===== config.mk =====
export PLATFORM = asap7
export DESIGN_NAME = nes_pad_reader
export DESIGN_NICKNAME = d
export VERILOG_FILES = /design/src/rtl/nes_pad_reader.sv
export SDC_FILE = /design/constraint.sdc
export NUM_CORES = 1
export LEC_CHECK = 0
export ABC_AREA = 1
export BUFFER_PORTS_ARGS = -buffer_cell BUFx2_ASAP7_75t_R
export CORE_UTILIZATION = 40
export CORNER = BC
export DETAILED_ROUTE_END_ITERATION = 10
export GPL_TIMING_DRIVEN = 0
export PLACE_DENSITY_LB_ADDON = 0.3
export SLEW_MARGIN = 0
export SYNTH_ARGS = -nofsm -noshare
export SYNTH_HDL_FRONTEND = slang
export SYNTH_SLANG_ARGS = --single-unit

===== constraint.sdc =====
# times in ps, capacitances in fF
create_clock -name clk -period 210 [get_ports clk]
set_clock_uncertainty 20 [all_clocks]
set_input_delay 21 -clock clk [delete_from_list [all_inputs] [get_ports clk]]
set_output_delay 21 -clock clk [all_outputs]
set_load 0.5 [all_outputs]

===== src/rtl/nes_pad_reader.sv =====
`default_nettype none
// ============================================================================
// Module      : nes_pad_reader
// Description : Polls one NES controller over its latch/clock/data link.
//               A one-cycle poll_i strobe (taken only while idle) starts a
//               frame: latch pulse of 2*HALF_PERIOD cycles, then eight shift
//               clock pulses of HALF_PERIOD high / HALF_PERIOD low. Bit 0 is
//               captured at the end of the latch, bits 1..7 at the end of the
//               low half of pulses 1..7; pulse 8 only completes the protocol.
//               The captured byte is presented active-high on buttons_o with
//               a one-cycle valid_o strobe.
// Ports       : clk          in   system clock, rising edge
//               reset        in   asynchronous active-high reset
//               poll_i       in   1-cycle frame start strobe (idle only)
//               nes_data_i   in   controller serial data, active-low
//               nes_latch_o  out  controller latch, active-high, registered
//               nes_clk_o    out  controller shift clock, idle low, registered
//               buttons_o    out  [0]A [1]B [2]Sel [3]Start [4]Up [5]Down
//                                 [6]Left [7]Right, active-high
//               valid_o      out  1-cycle strobe, frame complete
//               busy_o       out  high from latch through done
// Config      : NES_DEBOUNCE_EN - when defined, buttons_o only updates when a
//               frame matches the previously captured frame.
// Revision    : 1.0 - initial release
// ============================================================================
module nes_pad_reader #(
  parameter int HALF_PERIOD = 6,
  parameter int NUM_BITS    = 8
) (
  input  logic                clk,
  input  logic                reset,
  input  logic                poll_i,
  input  logic                nes_data_i,
  output logic                nes_latch_o,
  output logic                nes_clk_o,
  output logic [NUM_BITS-1:0] buttons_o,
  output logic                valid_o,
  output logic                busy_o
);

  localparam int c_cnt_w = $clog2(2*HALF_PERIOD+1);
  localparam int c_idx_w = $clog2(NUM_BITS+1);
  localparam int c_sel_w = (NUM_BITS > 1) ? $clog2(NUM_BITS) : 1;

  // Counters are loaded with (length - 1) and the phase ends when they reach 0.
  localparam logic [c_cnt_w-1:0] c_latch_load = c_cnt_w'(2*HALF_PERIOD-1);
  localparam logic [c_cnt_w-1:0] c_half_load  = c_cnt_w'(HALF_PERIOD-1);
  localparam logic [c_idx_w-1:0] c_last_idx   = c_idx_w'(NUM_BITS);

  typedef enum logic [2:0] {
    S_IDLE     = 3'd0,
    S_LATCH    = 3'd1,
    S_PULSE_HI = 3'd2,
    S_PULSE_LO = 3'd3,
    S_DONE     = 3'd4
  } state_t;

  state_t              r_state;
  logic [c_cnt_w-1:0]  r_cnt;
  logic [c_idx_w-1:0]  r_idx;
  logic [NUM_BITS-1:0] r_shift;
`ifdef NES_DEBOUNCE_EN
  logic [NUM_BITS-1:0] r_prev;
`endif

  // All outputs are registered and are set on the edge that enters the state
  // they belong to, so they line up exactly with the state occupancy.
  always_ff @(posedge clk or posedge reset) begin
    if (reset) begin
      r_state     <= S_IDLE;
      r_cnt       <= '0;
      r_idx       <= '0;
      r_shift     <= '0;
      nes_latch_o <= 1'b0;
      nes_clk_o   <= 1'b0;
      buttons_o   <= '0;
      valid_o     <= 1'b0;
      busy_o      <= 1'b0;
`ifdef NES_DEBOUNCE_EN
      r_prev      <= '0;
`endif
    end else begin
      valid_o <= 1'b0;
      case (r_state)
        S_IDLE: begin
          if (poll_i) begin
            r_state     <= S_LATCH;
            r_cnt       <= c_latch_load;
            r_shift     <= '0;
            nes_latch_o <= 1'b1;
            busy_o      <= 1'b1;
          end
        end

        S_LATCH: begin
          if (r_cnt == '0) begin
            // The controller presents button A while latched.
            r_shift[0]  <= ~nes_data_i;
            r_idx       <= c_idx_w'(1);
            r_cnt       <= c_half_load;
            nes_latch_o <= 1'b0;
            nes_clk_o   <= 1'b1;
            r_state     <= S_PULSE_HI;
          end else begin
            r_cnt <= r_cnt - 1'b1;
          end
        end

        S_PULSE_HI: begin
          if (r_cnt == '0) begin
            r_cnt     <= c_half_load;
            nes_clk_o <= 1'b0;
            r_state   <= S_PULSE_LO;
          end else begin
            r_cnt <= r_cnt - 1'b1;
          end
        end

        S_PULSE_LO: begin
          if (r_cnt == '0) begin
            // Sample late in the low half so the data has long settled after
            // the controller shifted on the preceding rising clock edge.
            if (r_idx < c_last_idx) begin
              r_shift[r_idx[c_sel_w-1:0]] <= ~nes_data_i;
            end
            if (r_idx == c_last_idx) begin
              r_state <= S_DONE;
              valid_o <= 1'b1;
`ifdef NES_DEBOUNCE_EN
              // Two consecutive identical frames are required to publish.
              if (r_shift == r_prev) begin
                buttons_o <= r_shift;
              end
              r_prev <= r_shift;
`else
              buttons_o <= r_shift;
`endif
            end else begin
              r_idx     <= r_idx + 1'b1;
              r_cnt     <= c_half_load;
              nes_clk_o <= 1'b1;
              r_state   <= S_PULSE_HI;
            end
          end else begin
            r_cnt <= r_cnt - 1'b1;
          end
        end

        S_DONE: begin
          // poll_i is deliberately not looked at here.
          busy_o  <= 1'b0;
          r_state <= S_IDLE;
        end

        default: begin
          nes_latch_o <= 1'b0;
          nes_clk_o   <= 1'b0;
          busy_o      <= 1'b0;
          r_state     <= S_IDLE;
        end
      endcase
    end
  end

endmodule
`default_nettype wire

# Word level (Yosys, flattened, before mapping)
# Cells that the tools add are included.
[classes] n_lt_le_gt_ge=3 addsub=2 muxes=35 n_eq_ne=12 bitwise=4 reduce_logical=20
[op_table] op="two-way mux 4 bit" count=7
[op_table] op="two-way mux 8 bit" count=3
[op_table] op="two-way mux 3 bit" count=5
[op_table] op="one-hot mux 7 bit (2 select lines)" count=1
[op_table] op="!= test 2 bit (second input constant)" count=6
[op_table] op="one-hot mux 3 bit (4 select lines)" count=1
[op_table] op="one-hot mux 4 bit (3 select lines)" count=1
[op_table] op="AND reduction 4 bit" count=3
[op_table] op="two-way mux 1 bit" count=10
[op_table] op="AND reduction 5 bit" count=2
[op_table] op="AND reduction 3 bit" count=3
[op_table] op="bitwise mux 8 bit" count=1
[op_table] op="one-hot mux 4 bit (2 select lines)" count=1
[op_table] op="== test 3 x 2 -> 1 bit (second input constant)" count=2
[op_table] op="one-hot mux 1 bit (3 select lines)" count=2
[op_table] op="nonzero test 3 bit" count=2
[op_table] op="OR reduction 3 bit" count=2
[op_table] op="adder 4 x 1 -> 4 bit (second input constant)" count=1
[op_table] op="== test 4 bit (second input constant)" count=1
[op_table] op="logical NOT 4 bit" count=1
[op_table] op="< comparator 3 x 4 -> 1 bit (second input constant)" count=1
[op_table] op="< comparator 4 bit (second input constant)" count=1
[op_table] op="NOT 1 bit" count=4
[op_table] op="one-hot mux 1 bit (4 select lines)" count=1
[op_table] op="other kinds (12)" count=14
[word_totals] regBits=31 wordCells=86 output_inout_bits=12

# Longest topological paths before layout
[logic_depth] depth_word=8 depth_mapped=8

# Worst setup path before layout
# Ideal clock, no wire load.
[synth_timing] kind="reg2reg" from="reg r_state[2]" to="reg buttons_o[7]" path_buffers=1 slack_ps=-9.6 stages_incl_launch_ff=8 period_less_slack_ps=219.6 arrival_ps=184.9 path_cell_list="DFFASRHQNx1 NAND2x2 NOR2x2 NAND2x2 NOR2x2 BUFx6f NOR2x1 AO21x2"
[synth_between] elab_chain_cells=2
[synth_lines] item="from (decl)" line_no="58" text="state_t r_state;"
[synth_lines] item="from (signal assigned)" line_no="70" text="r_state <= S_IDLE;"
[synth_lines] item="from (signal assigned)" line_no="87" text="r_state <= S_LATCH;"
[synth_lines] item="from (signal assigned)" line_no="103" text="r_state <= S_PULSE_HI;"
[synth_lines] item="== test 3 x 2 -> 1 bit" line_no="84" text="case (r_state)"
[synth_lines] item="AND reduction 3 bit (no line)"
[synth_lines] item="to (signal assigned)" line_no="136" text="buttons_o <= r_shift;"
[synth_lines] item="to (decl)" line_no="36" text="output logic [NUM_BITS-1:0] buttons_o,"
# No other way between the ends.
# A chain may end at the register's enable or synchronous reset.

# Worst setup path after layout
[layout_timing] from="reg r_state[0]" to="reg r_shift[7]"
[layout_between] elab_chain_cells=3 word_cells_on_any_way=8
[layout_lines] item="== test 3 x 2 -> 1 bit or logical NOT 3 bit (tied branches)" line_no="84"
[layout_lines] item="!= test 2 bit (no line) or nonzero test 2 bit (tied branches)"
[layout_lines] item="AND reduction 4 bit (no line)"
[layout_lines] item="to (signal, indexed assignment)" line_no="124" text="r_shift[r_idx[c_sel_w-1:0]] <= ~nes_data_i;"
[layout_lines] item="to (decl)" line_no="61" text="logic [NUM_BITS-1:0] r_shift;"
# Parallel ways exist; a longest one is shown, timed or not.

==> results.py <==
metrics = {
    "global_routing": {
        "use_m2": 0.121,
        "grt_pass1_vias": 1842,
        "grt_pass1_wl_um": 828,
        "grt_use_m3": 0.123,
        "grt_usage": 0.0575,
        "grt_max_degree": 32,
        "grt-ovfl-total": 0,
        "busiest_layer": "M3",
        "grt.m4_usage": 0.0197,
    },
    "route": {
        "m3_length_um": 264,
        "dr.pass1.iters": 4,
        "via_count": 1945,
        "ant_nets": 0,
        "drc": 0,
        "wl_per_cell_um": 1.34,
        "avgViaCountPerCell": 5.34,
        "drt_iter0_drc": 42,
        "wl_m2_um": 195,
        "wl_m4_um": 22,
        "wl_um": 489,
    },
    "power": {
        "power_density_nw_per_um2": 8820,
        "seq_power_share": 0.426,
        "p_leak_nw": 23.6,
        "swShare": 0.296,
        "clkPwrFrac": 0.516,
        "combPwrFrac": 0.059,
        "p_int_mw": 0.233,
        "p_sw_mw": 0.0977,
        "peakVddDrop_mv": 2.24,
        "p_total_mw": 0.330,
    },
    "clocking": {
        "cts_sinks": 31,
        "h-tree-depth": 2,
        "numCtsBuffers": 5,
        "cts_resized": 0,
        "clk_transition_reported_paths_ps": 23,
        "cts_tree": "done",
        "ctsLongestPathBuffers": 2,
        "insertion_delay_ps": 38,
        "root_buffer": "BUFx2",
    },
    "sta": {
        "drv_slew": 0,
        "timing.fmax_mhz": 4900,
        "rsz0062_at_grt": "true",
        "setup_viol": 0,
        "slew-limit-headroom": 0.406,
        "holdWs_ps": 7.13,
        "worst_pin_slew_ps": 190,
        "fin_crit_ps": 204,
        "hold_viol_final": 0,
        "post-route-period-util": 0.972,
    },
    "floorplan": {
        "die-area_um2": 112,
        "coreArea_um2": 71.4,
        "die_h_um": 10.6,
        "start_util": 0.412,
        "rows": 31,
        "die_w_um": 10.6,
        "ios": 16,
    },
    "worst_setup_path": {
        "critPathMostFrequentCell": "NAND2x1",
        "cp_top_family": "simple AND/OR/NAND/NOR gates",
        "worst_path_max_delay_cell": "DFFASRHQNx1",
        "arrival_ps": 209,
        "path_cells": "NAND2x1 -> NOR2x1 -> NAND2x1 -> NAND2x1 -> NOR2x2 -> NAND3x1 -> NAND2x1",
        "start_kind": "flop",
        "crit_type": "flop to flop",
        "crit_buf_inv": 0,
        "required_ps": 215,
        "cp-end-kind": "flop",
        "r2r_setup_slack_ps": 6,
        "slowest_delay_ps": 55,
        "critPathMaxFanout": 7,
    },
    "synthesis": {
        "syn-instance-count": 216,
        "synth_warnings": 1,
        "syn_area_per_cell_um2": 0.136,
        "synth-seq-area-share": 0.400,
        "yosys_register_bits": 31,
        "synth.distinct_cells": 27,
        "syn_area_um2": 29.4,
    },
    "hold_path": {
        "hp-class": "input port to flop",
    },
    "final_layout": {
        "antennaDiodeCount": 0,
        "drive_gt1_frac": 0.305,
        "area_growth_pct": 27.4,
        "fillers": 401,
        "fin_nets": 305,
    },
    "placement": {
        "hpwl_um": 343,
        "numPortBuffers": 15,
        "gp_congestion": 0.521,
    },
    "run": {
        "max-cap-violations": 0,
    },
    "run_status": {
        "status": "complete, no violations",
    },
}
-- state kept, by name, summed over array words and instances, names as in the netlist, 3 cells and up --
signal     flops
r_shift        8
r_idx          4
r_cnt          4
r_state        3
buttons_o      8
-- timing repair --
action,in CTS,in global routing
cloned,0,0
hold buffers,4,0
setup endpoints to repair,23,11
setup buffers,14,15
pin swaps,4,7
endpoints found under the hold margin,3,0
-- layout by cell type, fill, tap and decap left out, drive strengths merged, types with 6 or more instances in the layout --
cell type  count
NOR2          32
BUF           59
DFFASRHQN     31
AND2           6
OAI21         19
NAND3         13
AO21          14
AND3           7
INV           39
NAND2         37
TIEHI         31
-- routing by layer --
layer	part of all wire	up-vias
M7	0	-
M6	0	0
M5	0.016	0
M4	0.045	11
M3	0.54	50
M2	0.40	1075
M1	-	809
-- path summary, 6_finish.rpt --
kind,from,to,cells after the start
max,r_state[0]$_DFFE_PP0P_,r_shift[7]$_DFFE_PP0P_,7
min,nes_data_i,r_shift[0]$_DFFE_PP0P_,6
max reg2reg,r_state[0]$_DFFE_PP0P_,r_shift[7]$_DFFE_PP0P_,7
min reg2reg,nes_latch_o$_DFFE_PP0P_,nes_latch_o$_DFFE_PP0P_,1
max in group asynchronous,reset,r_shift[2]$_DFFE_PP0P_,2
min in group asynchronous,reset,nes_latch_o$_DFFE_PP0P_,2
-- cells in the mapped netlist --
| master | count | area [um2] |
|---|---|---|
| DFFASRHQNx1 | 31 | 11.8 |
| OAI22x1 | 1 | 0.146 |
| XOR2x2 | 1 | 0.160 |
| AND3x1 | 7 | 0.612 |
| AND2x4 | 1 | 0.146 |
| OAI21x1 | 19 | 2.22 |
| NOR3x1 | 2 | 0.321 |
| BUFx6f | 2 | 0.292 |
| INVx1 | 33 | 1.44 |
| OR2x2 | 1 | 0.0875 |
| TIEHIx1 | 1 | 0.0437 |
| NOR2x1 | 24 | 2.10 |
| AO21x2 | 1 | 0.102 |
| INVx2 | 3 | 0.175 |
| INVx5 | 1 | 0.102 |
| AOI21x1 | 3 | 0.350 |
| AO21x1 | 13 | 1.14 |
| XNOR2x2 | 1 | 0.160 |
| AND2x2 | 5 | 0.437 |
| BUFx3 | 2 | 0.175 |
| AOI211x1 | 1 | 0.175 |
| INVx3 | 1 | 0.0729 |
| OA21x2 | 4 | 0.408 |
| NAND2x1 | 32 | 2.80 |
| NAND3x1 | 13 | 2.08 |
| NOR2x2 | 8 | 1.17 |
| NAND2x2 | 5 | 0.729 |
-- power groups by stage --
stage	clock network (mW)	registers (mW)	logic (mW)
after global routing	0.180	0.141	0.0210
after CTS	0.172	0.141	0.0194
final	0.170	0.141	0.0194
after floorplan	0	0.145	0.0144
after global placement	0	0.145	0.0176
after detailed placement	0	0.145	0.0178
-- cell type report --
type,count,area (um2),share of cell area
Buffer,4,0.467,0.0125
Timing Repair Buffer,48,4.10,0.109
Inverter,38,1.79,0.0479
Clock inverter,1,0.0729,0.00195
Sequential cell,31,11.8,0.314
Clock buffer,7,0.773,0.0206
Tie cell,31,1.36,0.0362
Multi-Input combinational cell,142,15.3,0.409
Tap cell,62,1.81,0.0483
-- metrics by stage --
stage	setup WS [ps]	util	cell area, um2	setup TNS, ps	std cells
finish	5.93	0.525	37.5	0	364
global route	-2.56	0.525	37.5	-2.56	364
CTS	1.70	0.505	36.1	0	349
detailed placement	-25.6	0.471	33.6	-294	323
global placement	-24.7	0.471	33.6	-264	323
floorplan	-7.89	-	30.7	-28.6	246
-- logic make-up after synthesis --
family,share of synthesized area
compound gates,0.154
buf+inv,0.0769
xor+xnor,0.0109
other cells,0.00149
flops,0.400
simple gates,0.357
-- tightest hold or removal path: stages --
cell,delay (ps)
BUFx2,10
BUFx2,14
BUFx2,13
AOI211x1,6
NOR2x1,7
OAI21x1,7
No activity file was read; power rests on OpenSTA's default activity.
